The PDK used here is ASAP7 with modified .lib files: the timing, capacitance and power values were changed, while the .lef, .gds and wire RC files are unchanged. All results below are for the modified .lib, and differ from what the original PDK gives.

===== config.mk =====
export PLATFORM = asap7
export DESIGN_NAME = csa_slice_sequencer_flat
export DESIGN_NICKNAME = d
export VERILOG_FILES = /design/src/rtl/csa_slice_sequencer_if.sv /design/src/rtl/csa_slice_sequencer.sv /design/src/flat_wrapper.sv
export SDC_FILE = /design/constraint.sdc
export NUM_CORES = 1
export LEC_CHECK = 0
export BC_NLDM_LIB_FILES = /design/modified/asap7sc7p5t_AO_RVT_FF_nldm_211120.lib /design/modified/asap7sc7p5t_INVBUF_RVT_FF_nldm_220122.lib /design/modified/asap7sc7p5t_OA_RVT_FF_nldm_211120.lib /design/modified/asap7sc7p5t_SIMPLE_RVT_FF_nldm_211120.lib /design/modified/asap7sc7p5t_SEQ_RVT_FF_nldm_220123.lib
export BUFFER_PORTS_ARGS = -buffer_cell BUFx2_ASAP7_75t_R
export CORE_ASPECT_RATIO = 1.25
export CORE_UTILIZATION = 46
export CORNER = BC
export CTS_BUF_LIST = BUFx4_ASAP7_75t_R BUFx8_ASAP7_75t_R
export DETAILED_ROUTE_END_ITERATION = 10
export PLACE_DENSITY = 0.77
export SETUP_SLACK_MARGIN = 50.0
export SYNTH_ARGS = -nofsm -noshare
export SYNTH_HDL_FRONTEND = slang
export SYNTH_SLANG_ARGS = --single-unit

===== constraint.sdc =====
# times in ps, capacitances in fF
create_clock -name clk -period 340 [get_ports clk]
set_input_delay 51 -clock clk [delete_from_list [all_inputs] [get_ports clk]]
set_output_delay 51 -clock clk [all_outputs]
set_load 10 [all_outputs]

===== src/rtl/csa_slice_sequencer_if.sv =====
// rtl/csa_slice_sequencer_if.sv - operand/result handshake bundle for the slice sequencer
interface csa_slice_sequencer_if #(parameter int W = 32);
  logic         in_valid;
  logic         in_ready;
  logic [W-1:0] a;
  logic [W-1:0] b;
  logic         cin;
  logic         out_valid;
  logic         out_ready;
  logic [W-1:0] sum;
  logic         cout;
  logic         busy;

  modport master (
    output in_valid, a, b, cin, out_ready,
    input  in_ready, out_valid, sum, cout, busy
  );

  modport slave (
    input  in_valid, a, b, cin, out_ready,
    output in_ready, out_valid, sum, cout, busy
  );
endinterface


===== src/rtl/csa_slice_sequencer.sv =====
// rtl/csa_slice_sequencer.sv - wide adder that walks one carry-select slice per clock
module csa_slice_sequencer #(
  parameter int SLICE_W    = 8,
  parameter int NUM_SLICES = 4
) (
  input logic                  clk,
  input logic                  rst,
  csa_slice_sequencer_if.slave bus
);
  localparam int W  = SLICE_W * NUM_SLICES;
  localparam int IW = (NUM_SLICES > 1) ? $clog2(NUM_SLICES) : 1;

  typedef enum logic [1:0] {IDLE, RUN, DONE} state_t;

  state_t            state, state_nxt;
  logic [IW-1:0]     idx;
  logic              carry;
  logic [W-1:0]      op_a, op_b;
  logic [W-1:0]      sum_q;
  logic              cout_q;
  logic              out_valid_q;
  logic [SLICE_W-1:0] sa, sb;
  logic [SLICE_W:0]  s0, s1, ssel;
  logic              last;
  logic              accept;
  logic              out_fire;
  int                slice_lo;

  assign slice_lo = int'(idx) * SLICE_W;
  assign sa       = op_a[slice_lo +: SLICE_W];
  assign sb       = op_b[slice_lo +: SLICE_W];
  assign s0       = {1'b0, sa} + {1'b0, sb};
  assign s1       = s0 + {{SLICE_W{1'b0}}, 1'b1};
  assign ssel     = carry ? s1 : s0;
  assign last     = (idx == IW'(NUM_SLICES - 1));

  assign accept   = (state == IDLE) && bus.in_valid && !rst;
  assign out_fire = (state == DONE) && out_valid_q && bus.out_ready;

  // in_ready/busy are masked by rst so the producer never sees a ready during reset
  assign bus.in_ready  = (state == IDLE) && !rst;
  assign bus.busy      = (state != IDLE) && !rst;
  assign bus.out_valid = out_valid_q;
  assign bus.sum       = sum_q;
  assign bus.cout      = cout_q;

  always_ff @(posedge clk) begin
    if (rst) state <= IDLE;
    else     state <= state_nxt;
  end

  always_comb begin
    state_nxt = state;
    case (state)
      IDLE:    if (accept)   state_nxt = RUN;
      RUN:     if (last)     state_nxt = DONE;
      DONE:    if (out_fire) state_nxt = IDLE;
      default: state_nxt = IDLE;
    endcase
  end

  always_ff @(posedge clk) begin
    if (rst) begin
      idx         <= '0;
      carry       <= 1'b0;
      sum_q       <= '0;
      cout_q      <= 1'b0;
      out_valid_q <= 1'b0;
    end else begin
      case (state)
        IDLE: begin
          if (accept) begin
            op_a  <= bus.a;
            op_b  <= bus.b;
            carry <= bus.cin;
            idx   <= '0;
          end
        end
        RUN: begin
          sum_q[slice_lo +: SLICE_W] <= ssel[SLICE_W-1:0];
          carry <= ssel[SLICE_W];
          idx   <= idx + IW'(1);
          if (last) begin
            cout_q      <= ssel[SLICE_W];
            out_valid_q <= 1'b1;
          end
        end
        DONE: begin
          if (out_fire) out_valid_q <= 1'b0;
        end
        default: ;
      endcase
    end
  end
endmodule


===== src/flat_wrapper.sv =====
// flat-port wrapper written by rule: the top's interface ports become plain ports
module csa_slice_sequencer_flat 
#(
  parameter int SLICE_W    = 8,
  parameter int NUM_SLICES = 4
)
  (clk, rst, bus_in_valid, bus_a, bus_b, bus_cin, bus_out_ready, bus_in_ready, bus_out_valid, bus_sum, bus_cout, bus_busy);
  csa_slice_sequencer_if #(.W(32)) bus_i ();
  input logic clk;
  input logic rst;
  input wire logic [$bits(bus_i.in_valid)-1:0] bus_in_valid;
  input wire logic [$bits(bus_i.a)-1:0] bus_a;
  input wire logic [$bits(bus_i.b)-1:0] bus_b;
  input wire logic [$bits(bus_i.cin)-1:0] bus_cin;
  input wire logic [$bits(bus_i.out_ready)-1:0] bus_out_ready;
  output wire logic [$bits(bus_i.in_ready)-1:0] bus_in_ready;
  output wire logic [$bits(bus_i.out_valid)-1:0] bus_out_valid;
  output wire logic [$bits(bus_i.sum)-1:0] bus_sum;
  output wire logic [$bits(bus_i.cout)-1:0] bus_cout;
  output wire logic [$bits(bus_i.busy)-1:0] bus_busy;
  assign bus_i.in_valid = bus_in_valid;
  assign bus_i.a = bus_a;
  assign bus_i.b = bus_b;
  assign bus_i.cin = bus_cin;
  assign bus_i.out_ready = bus_out_ready;
  assign bus_in_ready = bus_i.in_ready;
  assign bus_out_valid = bus_i.out_valid;
  assign bus_sum = bus_i.sum;
  assign bus_cout = bus_i.cout;
  assign bus_busy = bus_i.busy;
  csa_slice_sequencer #(.SLICE_W(SLICE_W), .NUM_SLICES(NUM_SLICES)) u_core (.clk(clk), .rst(rst), .bus(bus_i));
endmodule

===== asap7_excerpts/config.mk =====
# From asap7/config.mk (excerpt)
# A value set with ?= is a default, which the design's own settings replace.
export DONT_USE_CELLS          = *x1p*_ASAP7* *xp*_ASAP7*
export DONT_USE_CELLS          += SDF* ICG*
export IO_PLACER_H             ?= M4
export IO_PLACER_V             ?= M5
export MIN_ROUTING_LAYER       ?= M2
export MIN_CLK_ROUTING_LAYER   ?= M4
export MAX_ROUTING_LAYER       ?= M7

===== asap7_excerpts/tech.lef =====
# From asap7/lef/asap7_tech_1x_201209.lef (excerpt)
LAYER M1
  TYPE ROUTING ;
  DIRECTION VERTICAL ;
  PITCH 0.036 ;
  WIDTH 0.018 ;
END M1
LAYER M2
  TYPE ROUTING ;
  DIRECTION HORIZONTAL ;
  WIDTH 0.018 ;
  PITCH 0.045 0.036 ;
END M2
LAYER M3
  TYPE ROUTING ;
  DIRECTION VERTICAL ;
  PITCH 0.036 ;
  WIDTH 0.018 ;
END M3
LAYER M4
  TYPE ROUTING ;
  DIRECTION HORIZONTAL ;
  PITCH 0.048 ;
  WIDTH 0.024 ;
END M4
LAYER M5
  TYPE ROUTING ;
  DIRECTION VERTICAL ;
  PITCH 0.048 ;
  WIDTH 0.024 ;
END M5
LAYER M6
  TYPE ROUTING ;
  DIRECTION HORIZONTAL ;
  PITCH 0.064 ;
  WIDTH 0.032 ;
END M6
LAYER M7
  TYPE ROUTING ;
  DIRECTION VERTICAL ;
  PITCH 0.064 ;
  WIDTH 0.032 ;
  TYPE ROUTING ;
  DIRECTION VERTICAL ;
END M7
# From asap7/lef/asap7sc7p5t_28_R_1x_220121a.lef (excerpt)
SITE asap7sc7p5t
  CLASS CORE ;
  SIZE 0.054 BY 0.270 ;
END asap7sc7p5t

===== asap7_excerpts/setRC.tcl =====
# From asap7/setRC.tcl (excerpt)
# Resistance in kohm and capacitance in fF, per um of wire. Final timing uses extracted values instead.
set_layer_rc -layer M2 -resistance 4.62311E-02 -capacitance 1.84542E-01
set_layer_rc -layer M3 -resistance 3.63251E-02 -capacitance 1.53955E-01
set_layer_rc -layer M4 -resistance 2.03083E-02 -capacitance 1.89434E-01
set_layer_rc -layer M5 -resistance 1.93005E-02 -capacitance 1.71593E-01
set_layer_rc -layer M6 -resistance 1.18619E-02 -capacitance 1.76146E-01
set_layer_rc -layer M7 -resistance 1.25311E-02 -capacitance 1.47030E-01
set_wire_rc -signal -resistance 3.23151E-02 -capacitance 1.73323E-01
set_wire_rc -clock -resistance 5.13971E-02 -capacitance 1.44549E-01

===== asap7_excerpts/modified/cells.lib =====
/* Modified .lib (not the original ASAP7 values) */
/* An excerpt, not the whole library; the values are the modified ones that the flow read. Cells:
   for some kinds of gate, the type with the most total area after synthesis of the first run. It
   also covers part of the worst setup path after layout of the first run. Delay tables are given
   for some arcs of that path, cut to the rows and columns near its slews and loads. Where several
   tables fit an arc's edges, the slowest sets its delay; tables that set no delay on this path are
   left out. The other tables are samples, cut to their first index points. All files have the units
   and conditions of the first. Other cells, attributes and tables are omitted. */
/* /design/modified/asap7sc7p5t_AO_RVT_FF_nldm_211120.lib (modified) */
library (asap7sc7p5t_AO_RVT_FF_nldm_211120) {
  delay_model : table_lookup;
  capacitive_load_unit (1,ff);
  leakage_power_unit : "1pW";
  time_unit : "1ps";
  voltage_unit : "1V";
  input_threshold_pct_fall : 50;
  input_threshold_pct_rise : 50;
  nom_voltage : 0.77;
  output_threshold_pct_fall : 50;
  output_threshold_pct_rise : 50;
  slew_lower_threshold_pct_fall : 10;
  slew_lower_threshold_pct_rise : 10;
  slew_upper_threshold_pct_fall : 90;
  slew_upper_threshold_pct_rise : 90;
  lu_table_template (delay_template_7x7_x1) {
    variable_1 : input_net_transition;
    variable_2 : total_output_net_capacitance;
  }
  power_lut_template (power_template_7x7_x1) {
    variable_1 : input_transition_time;
    variable_2 : total_output_net_capacitance;
  }
  cell (AO21x1_ASAP7_75t_R) {
    area : 0.08748;
    leakage_power () {
      value : 47.5688;
    }
    pin (Y) {
      direction : output;
      function : "(A1 * A2) + (B)";
      max_capacitance : 46.08;
      internal_power () {
        related_pin : "B";
        when : "(!A1 * !A2)";
        rise_power (power_template_7x7_x1) {
          index_1 ("5, 10, 20");
          index_2 ("0.72, 1.44, 2.88");
          values ( \
            "0.125809, 0.131727, 0.13686", \
            "0.119768, 0.124638, 0.129951", \
            "0.116231, 0.120646, 0.126256" \
          );
        }
      }
    }
    pin (A1) {
      direction : input;
      capacitance : 0.533207;
    }
    pin (A2) {
      direction : input;
      capacitance : 0.545389;
    }
    pin (B) {
      direction : input;
      capacitance : 0.545638;
    }
  }
  cell (AO22x1_ASAP7_75t_R) {
    area : 0.13122;
    pin (Y) {
      direction : output;
      function : "(A1 * A2) + (B1 * B2)";
      max_capacitance : 46.08;
      timing () {
        related_pin : "B1";
        timing_sense : positive_unate;
        timing_type : combinational;
        when : "(!A1 * A2 * B2)";
        cell_fall (delay_template_7x7_x1) {
          index_1 ("5, 10, 20");
          index_2 ("1.44, 2.88");
          values ( \
            "15.4063, 18.4389", \
            "16.4671, 19.5099", \
            "18.8509, 21.8516" \
          );
        }
      }
    }
    pin (A1) {
      direction : input;
      capacitance : 0.357004;
    }
    pin (A2) {
      direction : input;
      capacitance : 0.38794;
    }
    pin (B1) {
      direction : input;
      capacitance : 0.377958;
    }
    pin (B2) {
      direction : input;
      capacitance : 0.400871;
    }
  }
}
/* /design/modified/asap7sc7p5t_INVBUF_RVT_FF_nldm_220122.lib (modified) */
library (asap7sc7p5t_INVBUF_RVT_FF_nldm_211120) {
  lu_table_template (delay_template_7x7_x1) {
    variable_1 : input_net_transition;
    variable_2 : total_output_net_capacitance;
  }
  cell (BUFx2_ASAP7_75t_R) {
    area : 0.0729;
    leakage_power () {
      value : 65.2339;
    }
    pin (Y) {
      direction : output;
      function : "A";
      max_capacitance : 92.16;
    }
    pin (A) {
      direction : input;
      capacitance : 0.69245;
    }
  }
  cell (BUFx6f_ASAP7_75t_R) {
    area : 0.1458;
    pin (Y) {
      direction : output;
      function : "A";
      max_capacitance : 184.32;
      timing () {
        related_pin : "A";
        timing_sense : positive_unate;
        timing_type : combinational;
        cell_fall (delay_template_7x7_x1) {
          index_1 ("40, 80, 160");
          index_2 ("5.76, 11.52, 23.04, 46.08");
          values ( \
            "25.7526, 28.9856, 34.6332, 45.2361", \
            "32.984, 36.461, 42.3061, 52.948", \
            "43.1178, 46.8636, 52.9568, 63.6739" \
          );
        }
      }
    }
    pin (A) {
      direction : input;
      capacitance : 1.59979;
    }
  }
  cell (INVx1_ASAP7_75t_R) {
    area : 0.04374;
    leakage_power () {
      value : 17.9389;
    }
    pin (Y) {
      direction : output;
      function : "!A";
      max_capacitance : 46.08;
      timing () {
        related_pin : "A";
        timing_sense : negative_unate;
        timing_type : combinational;
        cell_rise (delay_template_7x7_x1) {
          index_1 ("5, 10, 20");
          index_2 ("0.72, 1.44");
          values ( \
            "5.19954, 7.1766", \
            "6.6792, 8.86013", \
            "8.7732, 11.6701" \
          );
        }
      }
    }
    pin (A) {
      direction : input;
      capacitance : 0.567484;
    }
  }
}
/* /design/modified/asap7sc7p5t_OA_RVT_FF_nldm_211120.lib (modified) */
library (asap7sc7p5t_OA_RVT_FF_nldm_211120) {
  lu_table_template (delay_template_7x7_x1) {
    variable_1 : input_net_transition;
    variable_2 : total_output_net_capacitance;
  }
  cell (OA211x2_ASAP7_75t_R) {
    area : 0.11664;
    leakage_power () {
      value : 75.8103;
    }
    pin (Y) {
      direction : output;
      function : "(A1 * B * C) + (A2 * B * C)";
      max_capacitance : 92.16;
      timing () {
        related_pin : "B";
        timing_sense : positive_unate;
        timing_type : combinational;
        when : "(A1 * A2 * C)";
        cell_fall (delay_template_7x7_x1) {
          index_1 ("5, 10, 20");
          index_2 ("2.88, 5.76, 11.52");
          values ( \
            "21.6218, 25.0974, 30.9249", \
            "22.8229, 26.3064, 32.1323", \
            "25.203, 28.6879, 34.5545" \
          );
        }
      }
    }
    pin (A1) {
      direction : input;
      capacitance : 0.595283;
    }
    pin (A2) {
      direction : input;
      capacitance : 0.627461;
    }
    pin (B) {
      direction : input;
      capacitance : 0.480719;
    }
    pin (C) {
      direction : input;
      capacitance : 0.491987;
    }
  }
}
/* /design/modified/asap7sc7p5t_SIMPLE_RVT_FF_nldm_211120.lib (modified) */
library (asap7sc7p5t_SIMPLE_RVT_FF_nldm_250407) {
  lu_table_template (delay_template_7x7) {
    variable_1 : input_net_transition;
    variable_2 : total_output_net_capacitance;
  }
  power_lut_template (power_template_7x7) {
    variable_1 : input_transition_time;
    variable_2 : total_output_net_capacitance;
  }
  cell (AND2x2_ASAP7_75t_R) {
    area : 0.08748;
    cell_leakage_power : 61.231;
    leakage_power () {
      value : 61.231;
    }
    pin (Y) {
      direction : output;
      function : "(A * B)";
      max_capacitance : 92.16;
      timing () {
        related_pin : "B";
        timing_sense : positive_unate;
        timing_type : combinational;
        cell_fall (delay_template_7x7) {
          index_1 ("5, 10, 20");
          index_2 ("1.44, 2.88, 5.76");
          values ( \
            "14.3473, 16.6578, 20.5928", \
            "16.0386, 18.3493, 22.288", \
            "19.3327, 21.6276, 25.5836" \
          );
        }
      }
    }
    pin (A) {
      direction : input;
      capacitance : 0.520285;
    }
    pin (B) {
      direction : input;
      capacitance : 0.53085;
    }
  }
  cell (MAJx2_ASAP7_75t_R) {
    area : 0.13122;
    cell_leakage_power : 54.277;
    leakage_power () {
      value : 54.277;
    }
    pin (Y) {
      direction : output;
      function : "(A * B) + (A * C) + (B * C)";
      max_capacitance : 92.16;
      timing () {
        related_pin : "C";
        timing_sense : positive_unate;
        timing_type : combinational;
        when : "(!A * B)";
        cell_fall (delay_template_7x7) {
          index_1 ("5, 10, 20");
          index_2 ("1.44, 2.88");
          values ( \
            "14.0247, 15.8571", \
            "14.9995, 16.8304", \
            "16.7581, 18.585" \
          );
        }
      }
    }
    pin (A) {
      direction : input;
      capacitance : 0.561076;
    }
    pin (B) {
      direction : input;
      capacitance : 1.06309;
    }
    pin (C) {
      direction : input;
      capacitance : 0.915501;
    }
  }
  cell (NAND2x1_ASAP7_75t_R) {
    area : 0.08748;
    cell_leakage_power : 64.2601;
    leakage_power () {
      value : 64.2601;
    }
    pin (Y) {
      direction : output;
      function : "(!A) + (!B)";
      max_capacitance : 46.08;
      timing () {
        related_pin : "A";
        timing_sense : negative_unate;
        timing_type : combinational;
        cell_rise (delay_template_7x7) {
          index_1 ("5, 10, 20");
          index_2 ("0.72, 1.44");
          values ( \
            "6.9019, 8.68391", \
            "8.36064, 10.1533", \
            "10.9419, 13.0749" \
          );
        }
      }
    }
    pin (A) {
      direction : input;
      capacitance : 0.971082;
    }
    pin (B) {
      direction : input;
      capacitance : 0.972495;
    }
  }
  cell (NOR2x1_ASAP7_75t_R) {
    area : 0.08748;
    cell_leakage_power : 22.019;
    leakage_power () {
      value : 22.019;
    }
    pin (Y) {
      direction : output;
      function : "(!A * !B)";
      max_capacitance : 46.08;
      timing () {
        related_pin : "A";
        timing_sense : negative_unate;
        timing_type : combinational;
        cell_rise (delay_template_7x7) {
          index_1 ("5, 10, 20");
          index_2 ("0.72, 1.44, 2.88");
          values ( \
            "6.58985, 8.42458, 12.0131", \
            "7.77353, 9.66682, 13.2732", \
            "9.29849, 11.5558, 15.5631" \
          );
        }
      }
      internal_power () {
        related_pin : "B";
        rise_power (power_template_7x7) {
          index_1 ("5, 10");
          index_2 ("0.72, 1.44");
          values ( \
            "0.512844, 0.524696", \
            "0.499667, 0.509495" \
          );
        }
      }
    }
    pin (A) {
      direction : input;
      capacitance : 1.22017;
    }
    pin (B) {
      direction : input;
      capacitance : 1.23669;
    }
  }
  cell (OR2x2_ASAP7_75t_R) {
    area : 0.08748;
    cell_leakage_power : 46.9916;
    leakage_power () {
      value : 46.9916;
    }
    pin (Y) {
      direction : output;
      function : "(A) + (B)";
      max_capacitance : 92.16;
      timing () {
        related_pin : "A";
        timing_sense : positive_unate;
        timing_type : combinational;
        cell_rise (delay_template_7x7) {
          index_1 ("5, 10");
          index_2 ("1.44, 2.88, 5.76");
          values ( \
            "14.7122, 17.1382, 21.4148", \
            "16.3197, 18.7394, 23.024" \
          );
        }
      }
    }
    pin (A) {
      direction : input;
      capacitance : 0.476519;
    }
    pin (B) {
      direction : input;
      capacitance : 0.474795;
    }
  }
  cell (XNOR2x2_ASAP7_75t_R) {
    area : 0.16038;
    cell_leakage_power : 125.036;
    leakage_power () {
      value : 125.036;
    }
    pin (Y) {
      direction : output;
      function : "(A * B) + (!A * !B)";
      max_capacitance : 92.16;
      timing () {
        related_pin : "A";
        timing_sense : negative_unate;
        timing_type : combinational;
        when : "!B";
        cell_fall (delay_template_7x7) {
          index_1 ("10, 20");
          index_2 ("5.76, 11.52, 23.04");
          values ( \
            "40.5091, 49.6534, 66.6587", \
            "43.4567, 52.5924, 69.6007" \
          );
        }
      }
    }
    pin (A) {
      direction : input;
      capacitance : 0.876614;
    }
    pin (B) {
      direction : input;
      capacitance : 0.821615;
    }
  }
}
/* /design/modified/asap7sc7p5t_SEQ_RVT_FF_nldm_220123.lib (modified) */
library (asap7sc7p5t_SEQ_RVT_FF_nldm_220123) {
  lu_table_template (delay_template_7x7) {
    variable_1 : input_net_transition;
    variable_2 : total_output_net_capacitance;
  }
  power_lut_template (passive_power_template_7x1) {
    variable_1 : input_transition_time;
  }
  cell (DFFHQNx1_ASAP7_75t_R) {
    area : 0.2916;
    leakage_power () {
      value : 76.856;
    }
    pin (QN) {
      direction : output;
      function : "IQN";
      max_capacitance : 46.08;
    }
    pin (CLK) {
      direction : input;
      capacitance : 0.438488;
      internal_power () {
        when : "(!D * !QN)";
        fall_power (passive_power_template_7x1) {
          index_1 ("5, 10");
          values ( \
            "0.678842, 0.673363" \
          );
        }
      }
    }
    pin (D) {
      direction : input;
      capacitance : 0.521934;
    }
    ff (IQN,IQNN) {
      clocked_on : "CLK";
      next_state : "!D";
    }
  }
  cell (DFFHQNx2_ASAP7_75t_R) {
    area : 0.30618;
    pin (QN) {
      direction : output;
      function : "IQN";
      max_capacitance : 92.16;
      timing () {
        related_pin : "CLK";
        timing_sense : non_unate;
        timing_type : rising_edge;
        cell_fall (delay_template_7x7) {
          index_1 ("20, 40");
          index_2 ("11.52, 23.04");
          values ( \
            "62.0017, 77.1869", \
            "65.7901, 80.979" \
          );
        }
      }
    }
    pin (CLK) {
      direction : input;
      capacitance : 0.438446;
    }
    pin (D) {
      direction : input;
      capacitance : 0.522105;
    }
    ff (IQN,IQNN) {
      clocked_on : "CLK";
      next_state : "!D";
    }
  }
}

# results with the modified .lib
Word-level counts from Yosys, hierarchy flattened
Index checks and enable logic that the tools add are counted.
Widths: inputs -> output; s select.
{ "classes": {"n_lt_le_gt_ge": 0, "mul": 0, "eq_ne": 6, "n_div": 0, "n_mux": 13, "shifts": 4, "n_bitwise": 1, "addsub": 4, "reduce_logical": 16} }
{ "ops": {"columns": ["operator", "n"], "rows": [
  ["$shiftx 32x6->8", 2],
  ["$neg 5->33", 1],
  ["$shift 8x33->32 const A", 1],
  ["$shiftx 8x33->32", 1],
  ["$bwmux 32", 1],
  ["$add 8x8->9", 1],
  ["$add 9x1->9 const B", 1],
  ["$mux 9", 1],
  ["$reduce_and 3->1", 3],
  ["$mux 2", 4],
  ["$logic_and 1x1->1", 6],
  ["$ne 2x1->1 const B", 3],
  ["$pmux 2 s3", 1],
  ["$reduce_bool 2->1", 3],
  ["$eq 2x2->1 const B", 2],
  ["$pmux 1 s2", 2],
  ["$pmux 2 s2", 1],
  ["$reduce_and 2->1", 2],
  ["$mux 1", 3],
  ["$add 2x1->2 const B", 1],
  ["$eq 2x1->1 const B", 1],
  ["$logic_not 2->1", 1],
  ["$logic_not 1->1", 1],
  ["$not 1->1", 1]
]} }
{ "word_totals": {"mem_bits_ro": 0, "regBits": 103, "wordCells": 52, "ramBits": 0, "n_memories": 0, "latchBits": 0} }

Logic depth before layout (Yosys ltp)
Gate-level depths: netlist of the first run.
{ "logic_depth": {"word_depth": 6, "depth_mapped": 11} }

Worst setup path after synthesis of the first run
Ideal clock, no wire load.
{ "synth_timing": {"path_kind": "reg2reg", "startpoint": "register u_core.idx[0]", "endpoint": "register u_core.sum_q[22], in the netlist u_core.bus.sum[22]", "path_stages_with_launch": 11, "setup_ps": 14.4, "arrival_time_ps": 260.7, "synth_period_minus_slack_ps": 275.1, "t_required_ps": 325.6, "setup_slack_ps": 64.9, "path_cell_list": "DFFHQNx1 INVx1 BUFx3 OA211x2 OR4x1 OA211x2 OA211x2 OR3x1 AOI211x1 XOR2x1 OA211x2"} }
{ "synth_via": {"elab_chain_cells": 6, "word_cells_on_any_way": 9} }
{ "synth_rtl": {"columns": ["item", "line_no", "text"], "rows": [
  ["from (decl)", "csa_slice_sequencer.sv:16", "logic [IW-1:0] idx;"],
  ["from (signal assigned)", "csa_slice_sequencer.sv:82", "idx <= idx + IW'(1);"],
  ["$shiftx 32x6->8, on equally long branches", "csa_slice_sequencer.sv:30, csa_slice_sequencer.sv:31", null],
  ["$add 8x8->9", "csa_slice_sequencer.sv:32", "assign s0 = {1'b0, sa} + {1'b0, sb};"],
  ["$add 9x1->9", "csa_slice_sequencer.sv:33", "assign s1 = s0 + {{SLICE_W{1'b0}}, 1'b1};"],
  ["$mux 9", "csa_slice_sequencer.sv:34", "assign ssel = carry ? s1 : s0;"],
  ["$shiftx 8x33->32", "csa_slice_sequencer.sv:80", "sum_q[slice_lo +: SLICE_W] <= ssel[SLICE_W-1:0];"],
  ["$bwmux 32 *", "csa_slice_sequencer.sv:80", null],
  ["to (signal, indexed assignment)", "csa_slice_sequencer.sv:80", null],
  ["to (decl)", "csa_slice_sequencer.sv:19", "logic [W-1:0] sum_q;"]
]} }
Mark *: on every way between the ends. The rest lies on a longest branch, timed or not.
A chain may end at the register's enable or synchronous reset.

Worst setup path in the final report of the first run
{ "layout_timing": {"startpoint": "register u_core.idx[1]", "endpoint": "register u_core.sum_q[31], in the netlist u_core.bus.sum[31]"} }
The elaborated chain is that of the path after synthesis.

The excerpt's cells in the synthesized netlist of the first run
{ "synth_cell_usage": {"columns": ["cell", "n", "area_um2"], "rows": [
  ["DFFHQNx1", 103, 30.035],
  ["NOR2x1", 89, 7.786],
  ["AO21x1", 75, 6.561],
  ["OA211x2", 54, 6.299],
  ["NAND2x1", 47, 4.112],
  ["INVx1", 66, 2.887],
  ["BUFx2", 31, 2.260],
  ["AND2x2", 21, 1.837],
  ["XNOR2x2", 8, 1.283],
  ["OR2x2", 7, 0.612],
  ["MAJx2", 4, 0.525],
  ["BUFx6f", 2, 0.292],
  ["AO22x1", 2, 0.262],
  ["other types (26)", 89, 13.443],
  ["total", 598, 78.193]
]} }

Slew, load and delay along the final worst setup path of the first run
Loads are pin plus wire capacitance. Wire resistance can move a delay away from a plain table lookup.
{ "layout_path_start": {"path_kind": "reg2reg", "launch_clock_arrival_ps": 57.7} }
{ "layout_path_arcs": {"columns": ["cell", "arc", "edges", "wire_delay_in_ps", "in_slew_ps", "output_load_fF", "cell_delay_ps"], "rows": [
  ["DFFHQNx2", "CLK->QN", "rise->fall", 0.0, 23.3, 12.26, 62.9],
  ["BUFx6f", "A->Y", "fall->fall", 1.7, 44.8, 12.98, 30.2],
  ["AND2x2", "B->Y", "fall->fall", 1.0, 18.6, 1.76, 19.3],
  ["AO211x2", "B->Y", "fall->fall", 0.1, 8.5, 2.52, 14.8],
  ["AO22x1", "B1->Y", "fall->fall", 0.3, 8.8, 2.66, 18.6],
  ["MAJx2", "C->Y", "fall->fall", 0.4, 13.7, 1.62, 15.8],
  ["OA211x2", "B->Y", "fall->fall", 0.2, 6.8, 3.79, 23.0],
  ["OAI21x1", "A1->Y", "fall->rise", 0.3, 13.3, 1.59, 9.4],
  ["XNOR2x2", "A->Y", "rise->fall", 0.0, 12.2, 8.77, 45.5],
  ["OA211x2", "C->Y", "fall->fall", 0.8, 34.7, 0.67, 27.0],
  ["AO221x1", "C->Y", "fall->fall", 0.1, 7.1, 0.66, 16.1]
]} }
{ "layout_capture": {"arrival_time_ps": 345.4, "t_required_ps": 398.6, "setup_slack_ps": 53.3} }

# results with the modified .lib
==> results of run 1 <==
cells by family (layout without fill, tap and decap cells):
family	count (synthesis)	after routing	synth area share, %
buf+inv	106	266	8.28
flops	103	103	38.4
xor+xnor	14	14	2.91
fa+ha+maj	5	5	0.932
simple gates	185	185	21.2
compound gates	185	185	28.3
flip-flops by register name, indices dropped and copies added, names as in the netlist:
signal	count
u_core.bus.out_valid	1
u_core.bus.cout	1
u_core.state	2
u_core.op_b	32
u_core.idx	2
u_core.bus.sum	32
u_core.carry	1
u_core.op_a	32
worst paths after layout:
check	startpoint	end	slack (ps)	cells after the start
worst max-delay path	u_core.idx[1]$_SDFFE_PP0P_	u_core.bus.sum[31]$_SDFFE_PP0P_	53	10
worst min-delay path	bus_b[14]	u_core.op_b[14]$_DFFE_PP_	3	2
worst max register to register	u_core.idx[1]$_SDFFE_PP0P_	u_core.bus.sum[31]$_SDFFE_PP0P_	53	10
worst min register to register	u_core.op_b[0]$_DFFE_PP_	u_core.op_b[0]$_DFFE_PP_	44	2
layer usage:
metal | routed length, um | part of all wire [%] | track usage (%) | vias to the layer above
M1 | - | - | - | 2309
M2 | 557 | 36 | 16.8 | 2922
M3 | 798 | 52 | 17.2 | 276
M4 | 108 | 7.0 | 2.64 | 79
M5 | 78 | 5.1 | 3.51 | 2
M6 | 0 | 0 | 0 | 0
M7 | 0 | 0 | 0 | -
cell type report:
cell class | instances | area [um^2] | share of cell area, %
timing repair inverter | 1 | 0.0875 | 0.0928
timing repair buffer | 182 | 14.1 | 15.0
inverter | 67 | 3.09 | 3.28
tap | 106 | 3.09 | 3.28
multi-input combinational | 389 | 41.8 | 44.3
sequential | 103 | 30.0 | 31.9
clock buffer | 10 | 1.09 | 1.16
clock inverter | 6 | 0.948 | 1.01
metrics by stage:
stage | std cells | setup slack, ps | power (uW) | cell area, um^2 | utilization (%)
floorplan | 598 | 64.9 | 945 | 78.2 | -
global placement | 783 | 39.3 | 1000 | 86.8 | 52.3
detailed placement | 783 | 33.0 | 1010 | 86.8 | 52.3
CTS | 800 | 54.5 | 1220 | 89.0 | 53.6
global route | 864 | 48.0 | 1270 | 94.3 | 56.8
finish | 864 | 53.3 | 1230 | 94.3 | 56.8
placed cells by master (no fill, tap or decap), types with 13 or more instances in the layout:
master and count:
INVx1 67, AO211x2 16, DFFHQNx1 102, BUFx3 13
NAND2x1 46, BUFx2 161, NOR2x1 89, OA211x2 54
AO21x1 75, AND2x2 20
power groups by stage:
stage	registers [uW]	clock network (uW)	logic [uW]
finish	554	220	456
global route	558	234	476
CTS	554	222	440
detailed placement	570	0	439
global placement	570	0	434
floorplan	562	0	382
repair_timing:
action / in CTS / in global routing
resized for setup: 3 / 14
setup buffers: 1 / 5
endpoints found under the setup margin: 23 / 7
hold buffers: 0 / 57
endpoints found under the hold margin: 0 / 57
cloned: 0 / 2
pin swaps: 0 / 8
worst max-delay path, cell delays in order (launching register included):
cell and delay [ps]:
DFFHQNx2 63, BUFx6f 30, AND2x2 19, AO211x2 15, AO22x1 19, MAJx2 16, OA211x2 23, OAI21x1 9
XNOR2x2 45, OA211x2 27, AO221x1 16
==> key figures, run 1 <==
Detailed routing
  • Final wirelength: 1540 um
  • Drt pass-1 iters: 4
  • Routed wire per std cell: 1.79 um
  • DR vias/cell: 6.47
  • Routed Antenna Nets: 0
  • DRC errors left: 0
  • Vias: 5588
  • Initial DRC Count: 89

STA
  • Final Max Slew Viols: 0
  • Setup_tns: 0 ps
  • Worst Tran Pin Value: 98.6 ps
  • Period utilisation layout: 84.3%
  • Final hold vios: 0
  • Min Tclk post-route: 287 ps
  • Final setup viols: 0
  • Worst-case clock skew: 3.58 ps
  • RSZ-0062 raised after global routing: true
  • Slew HR: 69.2%
  • Hold Worst Slack: 3.06 ps
  • Max Clk Rate: 3490 MHz

Power
  • Net Sw Power: 428 uW
  • Clk pwr share: 17.9%
  • Leakage power: 0.0361 uW
  • Logic gate share of total power: 37.1%
  • Sw frac: 34.8%
  • Sequential power share: 45.0%
  • PD cells: 13100 nW/um^2
  • P_int: 802 uW
  • Max IR drop VDD: 3230 uV

Global route
  • Total GRT Usage: 8.24%
  • Total grt overflow: 0
  • Pin count of the biggest net entering global routing: 35
  • Global-route wire length before repair: 2410 um
  • Vias in the first global route: 5182

Worst setup path
  • CP max FO: 9
  • Critical Path RT: 399 ps
  • Nature of the critical path endpoint: flop
  • Startpoint Class: flop
  • WS Path Type: flop to flop
  • Worst path arrival time: 345 ps

CTS
  • Worst skew pair latency: 59 ps
  • CTS H-tree lvls: 3
  • CTS Buffer Depth: 2
  • Clock sinks: 103
  • CTS tree: done
  • Clock root buffer: BUFx4
  • CTS clk-pin slew, worst paths: 23 ps
  • Num CTS Buffers: 9

Floorplanning
  • IO Count: 105
  • Die width: 13.7 um
  • Die area: 226 um^2
  • # rows: 53
  • Die height: 16.6 um
  • Starting density of the core: 47.1%
  • Core ar.: 166 um^2

Synthesis
  • Avg Inst Size Synth: 0.131 um^2
  • Syn Inst Count: 598
  • Count leader, synth: DFFHQNx1
  • Area leader, netlist: DFFHQNx1
  • Synth top cells by count: DFFHQNx1, NOR2x1, AO21x1, INVx1, OA211x2
  • Fraction of registers with async set/reset: 0%
  • Synthesized cell area: 78.2 um^2
  • Sequential fraction of the synthesis area: 38.4%
  • Synth warnings: 1
  • #FFs+latches synth: 103
  • Synth top area share: 38.4%
  • Synth top area cells: DFFHQNx1, NOR2x1, AO21x1
  • Syn Nets: 668
  • Synth Flop Type: DFFHQNx1
  • Count of different cell masters after synthesis: 39

Placement
  • Final Wtd Congestion: 0.601
  • Dpl hpwl: 1170 um
  • I/O Buffers: 104

Final layout
  • Area growth from synthesis to layout: 20.6%
  • Final #Nets: 823
  • Share of cells above drive strength 1: 43.4%
  • Number of antenna diodes: 0
  • FILL cells: 811

Outcome
  • Status: finished clean

Run
  • Number of max-cap violations: 0

Hold path
  • Hold Path Class: primary input to flop
Note: power is estimated with default switching activity, not from simulation.
==> run 2: changes to the inputs <==
--- a/config.mk
+++ b/config.mk
@@ -5,6 +5,7 @@
 export SDC_FILE = /design/constraint.sdc
 export NUM_CORES = 1
 export LEC_CHECK = 0
+export ABC_AREA = 1
 export BC_NLDM_LIB_FILES = /design/modified/asap7sc7p5t_AO_RVT_FF_nldm_211120.lib /design/modified/asap7sc7p5t_INVBUF_RVT_FF_nldm_220122.lib /design/modified/asap7sc7p5t_OA_RVT_FF_nldm_211120.lib /design/modified/asap7sc7p5t_SIMPLE_RVT_FF_nldm_211120.lib /design/modified/asap7sc7p5t_SEQ_RVT_FF_nldm_220123.lib
 export BUFFER_PORTS_ARGS = -buffer_cell BUFx2_ASAP7_75t_R
 export CORE_ASPECT_RATIO = 1.25
@@ -12,7 +13,7 @@
 export CORNER = BC
 export CTS_BUF_LIST = BUFx4_ASAP7_75t_R BUFx8_ASAP7_75t_R
 export DETAILED_ROUTE_END_ITERATION = 10
-export PLACE_DENSITY = 0.77
+export PLACE_DENSITY = 0.79
 export SETUP_SLACK_MARGIN = 50.0
 export SYNTH_ARGS = -nofsm -noshare
 export SYNTH_HDL_FRONTEND = slang
==> constraint.sdc (replaced) <==
# times in ps, capacitances in fF
create_clock -name clk -period 230 [get_ports clk]
set_input_delay 34.5 -clock clk [delete_from_list [all_inputs] [get_ports clk]]
set_output_delay 34.5 -clock clk [all_outputs]
set_load 10 [all_outputs]
# results with the modified .lib
==> run 2 against run 1 <==
  * The flow now finishes with violations (setup timing)
  * Cell count grew 26%
  * Sequential cell count stayed put
  * Register-to-register slack got worse by 82 ps
  * Via count rose by 22%
  * Utilization is 3.4 points higher
  * Hold slack better by 1.9 ps
  * Critical path depth is 4 higher
  * Maximum frequency grew 11%
  * Largest cell class unchanged
==> key figures, run 2 <==
CTS
  • Num CTS Buffers: 9
  • Clock root buffer: BUFx4
  • Clock sinks: 103
  • CTS clk-pin slew, worst paths: 26 ps
  • CTS tree: done
  • Worst skew pair latency: 60 ps
  • CTS Buffer Depth: 2
  • CTS H-tree lvls: 3

Synthesis
  • Post-synthesis simple-gate area fraction: 24.5%
  • Synth Flop Type: DFFHQNx1
  • Complex-gate fraction of the synthesized area: 28.1%
  • Count leader, synth: INVx1
  • #FFs+latches synth: 103
  • Synthesized cell area: 87.4 um^2
  • Area leader, netlist: DFFHQNx1
  • Fraction of registers with async set/reset: 0%
  • Synth warnings: 1
  • Count of different cell masters after synthesis: 31
  • Synth top cells by count: INVx1, NAND2x1, DFFHQNx1, AO21x1, AOI21x1
  • Synthesized-area fraction occupied by adder cells: 0.384%
  • Syn Inst Count: 757
  • Synth top area cells: DFFHQNx1, NAND2x1, AO21x1
  • XOR/XNOR share of the synthesized area: 0.784%
  • Largest family of logic cells by synthesized area: compound AO/OA/AOI/OAI gates
  • Avg Inst Size Synth: 0.116 um^2
  • Syn Nets: 827
  • Synth top area share: 34.4%
  • Sequential fraction of the synthesis area: 34.4%

Final layout
  • Area growth from synthesis to layout: 27.6%
  • Finished Layout Cells: 1086
  • Commonest non-fill, non-tap cell in the layout: BUFx2
  • Final #Nets: 1039
  • Share of cells above drive strength 1: 33.3%
  • Number of antenna diodes: 0
  • Most frequent cells in the layout: BUFx2, INVx1, DFFHQNx1, AO21x1, NAND2x1
  • FILL cells: 946

Placement
  • Final Wtd Congestion: 0.556
  • Setup WS pre-CTS: -28.0 ps
  • Inst Count DP: 978
  • Dpl hpwl: 1350 um
  • I/O Buffers: 104

Floorplanning
  • # rows: 56
  • Die height: 17.4 um
  • Core ar.: 185 um^2
  • Starting density of the core: 47.2%
  • Die width: 14.3 um
  • IO Count: 105
  • Die area: 250 um^2

Worst setup path
  • Register-to-Register Path Depth: 14
  • CP max FO: 7
  • Reg2reg start: u_core.idx[0]$_SDFFE_PP0P_
  • CP cell instances: BUFx12f -> BUFx12f -> NAND2x2 -> AOI21x1 -> NOR2x1 -> OAI21x1 -> NAND2x2 -> AOI21x1 -> OAI21x1 -> INVx2 -> NAND2x1 -> NAND2x1 -> XNOR2x1 -> AOI21x1
  • Critical Path RT: 281 ps
  • Worst setup path start: u_core.idx[0]$_SDFFE_PP0P_
  • Startpoint Class: flop
  • CP dominant cell by count: AOI21x1
  • WS Path Type: flop to flop
  • Worst path arrival time: 310 ps
  • Worst path max stage delay: 54 ps
  • Reg2reg end: u_core.bus.sum[5]$_SDFFE_PP0P_
  • Reg2Reg Setup Slack: -29 ps
  • Nature of the critical path endpoint: flop
  • Worst setup path end: u_core.bus.sum[5]$_SDFFE_PP0P_
  • Critical-path top delay cell: DFFHQNx2

STA
  • Worst-case clock skew: 4.30 ps
  • Min Tclk post-route: 259 ps
  • Worst Tran Pin Value: 118 ps
  • RSZ-0062 raised after global routing: true
  • Period utilisation layout: 113%
  • Slew HR: 63.0%
  • Slack of the critical path: -29.0 ps
  • Final hold vios: 0
  • Final Max Slew Viols: 0
  • Setup_tns: -526 ps
  • Final setup viols: 30
  • Max Clk Rate: 3860 MHz

Outcome
  • Status: complete, but fails checks
  • Failing checks: setup timing

Power
  • PD cells: 17200 nW/um^2
  • Leakage power: 0.0485 uW
  • Max IR drop VDD: 5130 uV

Detailed routing
  • Initial DRC Count: 81
  • Routed Antenna Nets: 0
  • DRC errors left: 0
  • Vias: 6819
  • Final wirelength: 1890 um
  • Routed wire per std cell: 1.74 um
  • DR vias/cell: 6.28
  • Drt pass-1 iters: 4

Global route
  • Global-route wire length before repair: 3030 um
  • Total GRT Usage: 9.42%
  • Total grt overflow: 0
  • Vias in the first global route: 6554
  • Pin count of the biggest net entering global routing: 64

Run
  • Number of max-cap violations: 0

Hold path
  • Hold Path Class: primary input to flop
==> run 2: cell types whose count changed after synthesis, sizes merged, moves of 22 or more <==
cell	previous run	this run
OAI21	5	30
AO21	75	97
INV	67	142
OA211	54	0
NAND2	48	113
AND3	7	66
AOI21	3	71
NOR2	89	50
==> run 2: report_power, final <==
group / switching (uW) / internal [uW]
sequential: 34.7 / 731
clock: 222 / 141
combinational: 489 / 304
==> run 2: logic make-up (layout without fill, tap and decap cells) <==
family	count (synthesis)	after routing
AND/OR/NAND/NOR	237	237
adder cells (fa/ha/maj)	2	2
AO/OA/AOI/OAI	232	232
buffers and inverters	179	396
flip-flops	103	103
XOR/XNOR	4	4
==> run 2: how the worst min path moves through the flow <==
stage                     cells past startpoint  slack (ps)                             from                           endpoint
after floorplan                               1          35                        bus_b[30]          u_core.op_b[30]$_DFFE_PP_
after detailed placement                      2          38  u_core.bus.sum[25]$_SDFFE_PP0P_    u_core.bus.sum[25]$_SDFFE_PP0P_
after global routing                          3           1                     bus_in_valid          u_core.op_b[30]$_DFFE_PP_
after CTS                                     4           1                    bus_out_ready  u_core.bus.out_valid$_SDFFE_PP0P_
after global placement                        2          37  u_core.bus.sum[25]$_SDFFE_PP0P_    u_core.bus.sum[25]$_SDFFE_PP0P_
final                                         3           5                     bus_in_valid          u_core.op_b[30]$_DFFE_PP_
==> run 2: what timing repair did <==
item,CTS,global route
setup buffers,11,3
gates cloned,9,1
hold endpoints to repair,66,1
hold buffers,67,1
pin swaps,18,11
endpoints found under the setup margin,37,103
resized for setup,60,16
==> run 2: worst max-delay path, delay by kind of cell (launching register included) <==
family / cells / cell delay [ps]
AO/OA/AOI/OAI: 5 / 49
XOR/XNOR: 1 / 30
buffers and inverters: 3 / 48
flip-flops: 1 / 53
AND/OR/NAND/NOR: 5 / 59
==> run 2: layout make-up <==
cell class	instances	area [um^2]	area share, %
Clock buffer	12	1.44	1.29
Clock inverter	4	0.816	0.732
Inverter	142	6.66	5.97
Multi-Input combinational cell	475	48.4	43.4
Sequential cell	103	30.0	26.9
Tap cell	112	3.27	2.93
Timing Repair Buffer	237	20.8	18.6
Timing Repair inverter	1	0.146	0.131
==> run 2: per-stage QoR <==
step / instance area (um^2) / util, % / hold WS, ps / power [uW]
4_1_cts: 110 / 59.6 / 1.48 / 1910
3_5_place_dp: 98.7 / 53.2 / 37.6 / 1500
6_report: 112 / 60.2 / 4.94 / 1920
3_3_place_gp: 98.7 / 53.2 / 37.4 / 1490
5_1_grt: 112 / 60.2 / 1.24 / 1980
2_1_floorplan: 87.7 / - / 35.1 / 1380
==> run 2: layer usage <==
metal  routed length, um  GRT usage (%)  part of all wire [%]
M4                   125           2.01                   6.6
M2                   676           18.9                    36
M6                     0              0                     0
M3                  1020           21.3                    54
M5                    68           3.14                   3.6
M7                     0              0                     0
==> run 3: changes to the inputs <==
--- a/config.mk
+++ b/config.mk
@@ -14,6 +14,7 @@
 export CTS_BUF_LIST = BUFx4_ASAP7_75t_R BUFx8_ASAP7_75t_R
 export DETAILED_ROUTE_END_ITERATION = 10
 export PLACE_DENSITY = 0.79
+export RECOVER_POWER = 25
 export SETUP_SLACK_MARGIN = 50.0
 export SYNTH_ARGS = -nofsm -noshare
 export SYNTH_HDL_FRONTEND = slang
# results with the modified .lib
==> run 3 against run 2 <==
  * The run still ends with setup timing unresolved
  * Non-clock buffer count is the same
  * Register-to-register slack is essentially flat
  * Clock skew grew 0.21 ps
  * First-iteration DRC count grew 7.4%
  * Sequential power is essentially flat
  * Worst setup slack lost 0.84 ps
  * Sequential share of layout area grew 0.12 points
  * Final area shrank 0.44%
  * Critical path depth is the same
  * Cell count is the same
  * Combinational power is essentially flat
  * Critical path type unchanged
  * Critical endpoint unchanged
  * Largest power group unchanged
==> key figures, run 3 (synthesized netlist as in run 2, its figures left out) <==
Outcome
  • Failing checks: setup timing
  • Status: complete, but fails checks

STA
  • Worst-case clock skew: 4.51 ps
  • Max Clk Rate: 3850 MHz
  • Final Max Slew Viols: 0
  • Slew HR: 62.1%
  • Hold Worst Slack: 7.35 ps
  • Slack of the critical path: -29.9 ps
  • Worst Tran Pin Value: 121 ps
  • Period utilisation layout: 113%
  • RSZ-0062 raised after global routing: true
  • Final hold vios: 0
  • Final setup viols: 30
  • Min Tclk post-route: 260 ps
  • Setup_tns: -557 ps

CTS
  • CTS tree: done
  • CTS H-tree lvls: 3
  • CTS Buffer Depth: 2
  • CTS clk-pin slew, worst paths: 26 ps
  • Worst skew pair latency: 60 ps
  • Clock sinks: 103
  • Clock root buffer: BUFx4
  • Num CTS Buffers: 9

Floorplanning
  • Die width: 14.3 um
  • # rows: 56
  • Starting density of the core: 47.2%
  • Core ar.: 185 um^2
  • Die height: 17.4 um
  • Die area: 250 um^2
  • IO Count: 105

Worst setup path
  • Worst path arrival time: 310 ps
  • Nature of the critical path endpoint: flop
  • CP max FO: 7
  • Reg2reg start: u_core.idx[0]$_SDFFE_PP0P_
  • WS Path Type: flop to flop
  • Worst setup path start: u_core.idx[0]$_SDFFE_PP0P_
  • Critical Path RT: 281 ps
  • Startpoint Class: flop

Final layout
  • Area growth from synthesis to layout: 27.0%
  • Number of antenna diodes: 0
  • Final #Nets: 1039
  • Share of cells above drive strength 1: 33.1%
  • Commonest non-fill, non-tap cell in the layout: BUFx2
  • Most frequent cells in the layout: BUFx2, INVx1, DFFHQNx1, AO21x1, NAND2x1

Detailed routing
  • Initial DRC Count: 87
  • Routed Antenna Nets: 0
  • Final wirelength: 1890 um
  • Routed wire per std cell: 1.74 um
  • Vias: 6867
  • Drt pass-1 iters: 6
  • DRC errors left: 0
  • DR vias/cell: 6.32

Hold path
  • Hold Path Class: primary input to flop
  • Worst min-delay path startpoint: bus_b[22]

Global route
  • Global-route wire length before repair: 3030 um
  • Total grt overflow: 0
  • Total GRT Usage: 9.42%
  • Pin count of the biggest net entering global routing: 64
  • Vias in the first global route: 6554

Power
  • Max IR drop VDD: 5140 uV
  • Leakage power: 0.0479 uW
  • PD cells: 17300 nW/um^2

Run
  • Number of max-cap violations: 0

Placement
  • Setup WS pre-CTS: -28.0 ps
  • Dpl hpwl: 1350 um
  • I/O Buffers: 104
  • Final Wtd Congestion: 0.556
[run 3: changes by cell type in the layout (fill, tap and decap cells not counted)]
cell / delta
AND3x1: +1
BUFx12f: -1
BUFx2: +4
BUFx3: -2
INVx3: -1
AND3x4: -1
AND2x2: +1
INVx1: +1
AND2x4: -1
BUFx6f: -1
[run 3: final cells by class]
| type | count | area [um^2] |
|---|---|---|
| sequential | 103 | 30.0 |
| timing repair buffer | 237 | 20.5 |
| fill | 954 | 74.3 |
| timing repair inverter | 1 | 0.146 |
| clock inverter | 4 | 0.816 |
| clock buffer | 12 | 1.44 |
| inverter | 142 | 6.63 |
| multi-input combinational | 475 | 48.2 |
| tap | 112 | 3.27 |
[run 3: report_power, final]
group	total [uW]	internal (uW)	switching, uW
clock network	363	141	222
logic	790	302	488
registers	766	731	34.6
total	1920	1170	744
[run 3: final timing paths]
kind                                     end  slack [ps]  cells after the start
max reg2reg   u_core.bus.sum[5]$_SDFFE_PP0P_         -30                     14
max           u_core.bus.sum[5]$_SDFFE_PP0P_         -30                     14
min                u_core.op_b[22]$_DFFE_PP_           7                      4
min reg2reg  u_core.bus.sum[25]$_SDFFE_PP0P_          38                      2
[run 3: metal layers]
| metal | track usage (%) | vias to the layer above | wire, um |
|---|---|---|---|
| M1 | - | 2831 | - |
| M2 | 18.9 | 3650 | 678 |
| M3 | 21.3 | 321 | 1020 |
| M4 | 2.01 | 65 | 125 |
| M5 | 3.14 | 0 | 68 |
| M6 | 0 | 0 | 0 |
| M7 | 0 | - | 0 |
[run 3: per-stage QoR]
step	instance area (um^2)	instances	utilization (%)	power (uW)
global placement	98.7	978	53.2	1490
detailed placement	98.7	978	53.2	1500
floorplan	87.7	757	-	1380
finish	111	1086	59.9	1920
global route	111	1086	59.9	1980
CTS	110	1081	59.6	1910
[run 3: worst max-delay path, cell delays in order (launching register included)]
cell and delay (ps):
DFFHQNx2 53, BUFx12f 24, BUFx12f 18, NAND2x2 10, AOI21x1 12, NOR2x1 12
OAI21x1 9, NAND2x2 17, AOI21x1 11, OAI21x1 7, INVx2 6, NAND2x1 9
NAND2x1 11, XNOR2x1 30, AOI21x1 9
[run 3: repair_timing]
item	in CTS	in global routing
hold endpoints to repair	66	1
endpoints found under the setup margin	37	103
gates resized for setup	60	16
hold buffers	67	1
setup buffers	11	3
cloned	9	1
pin swaps	18	11
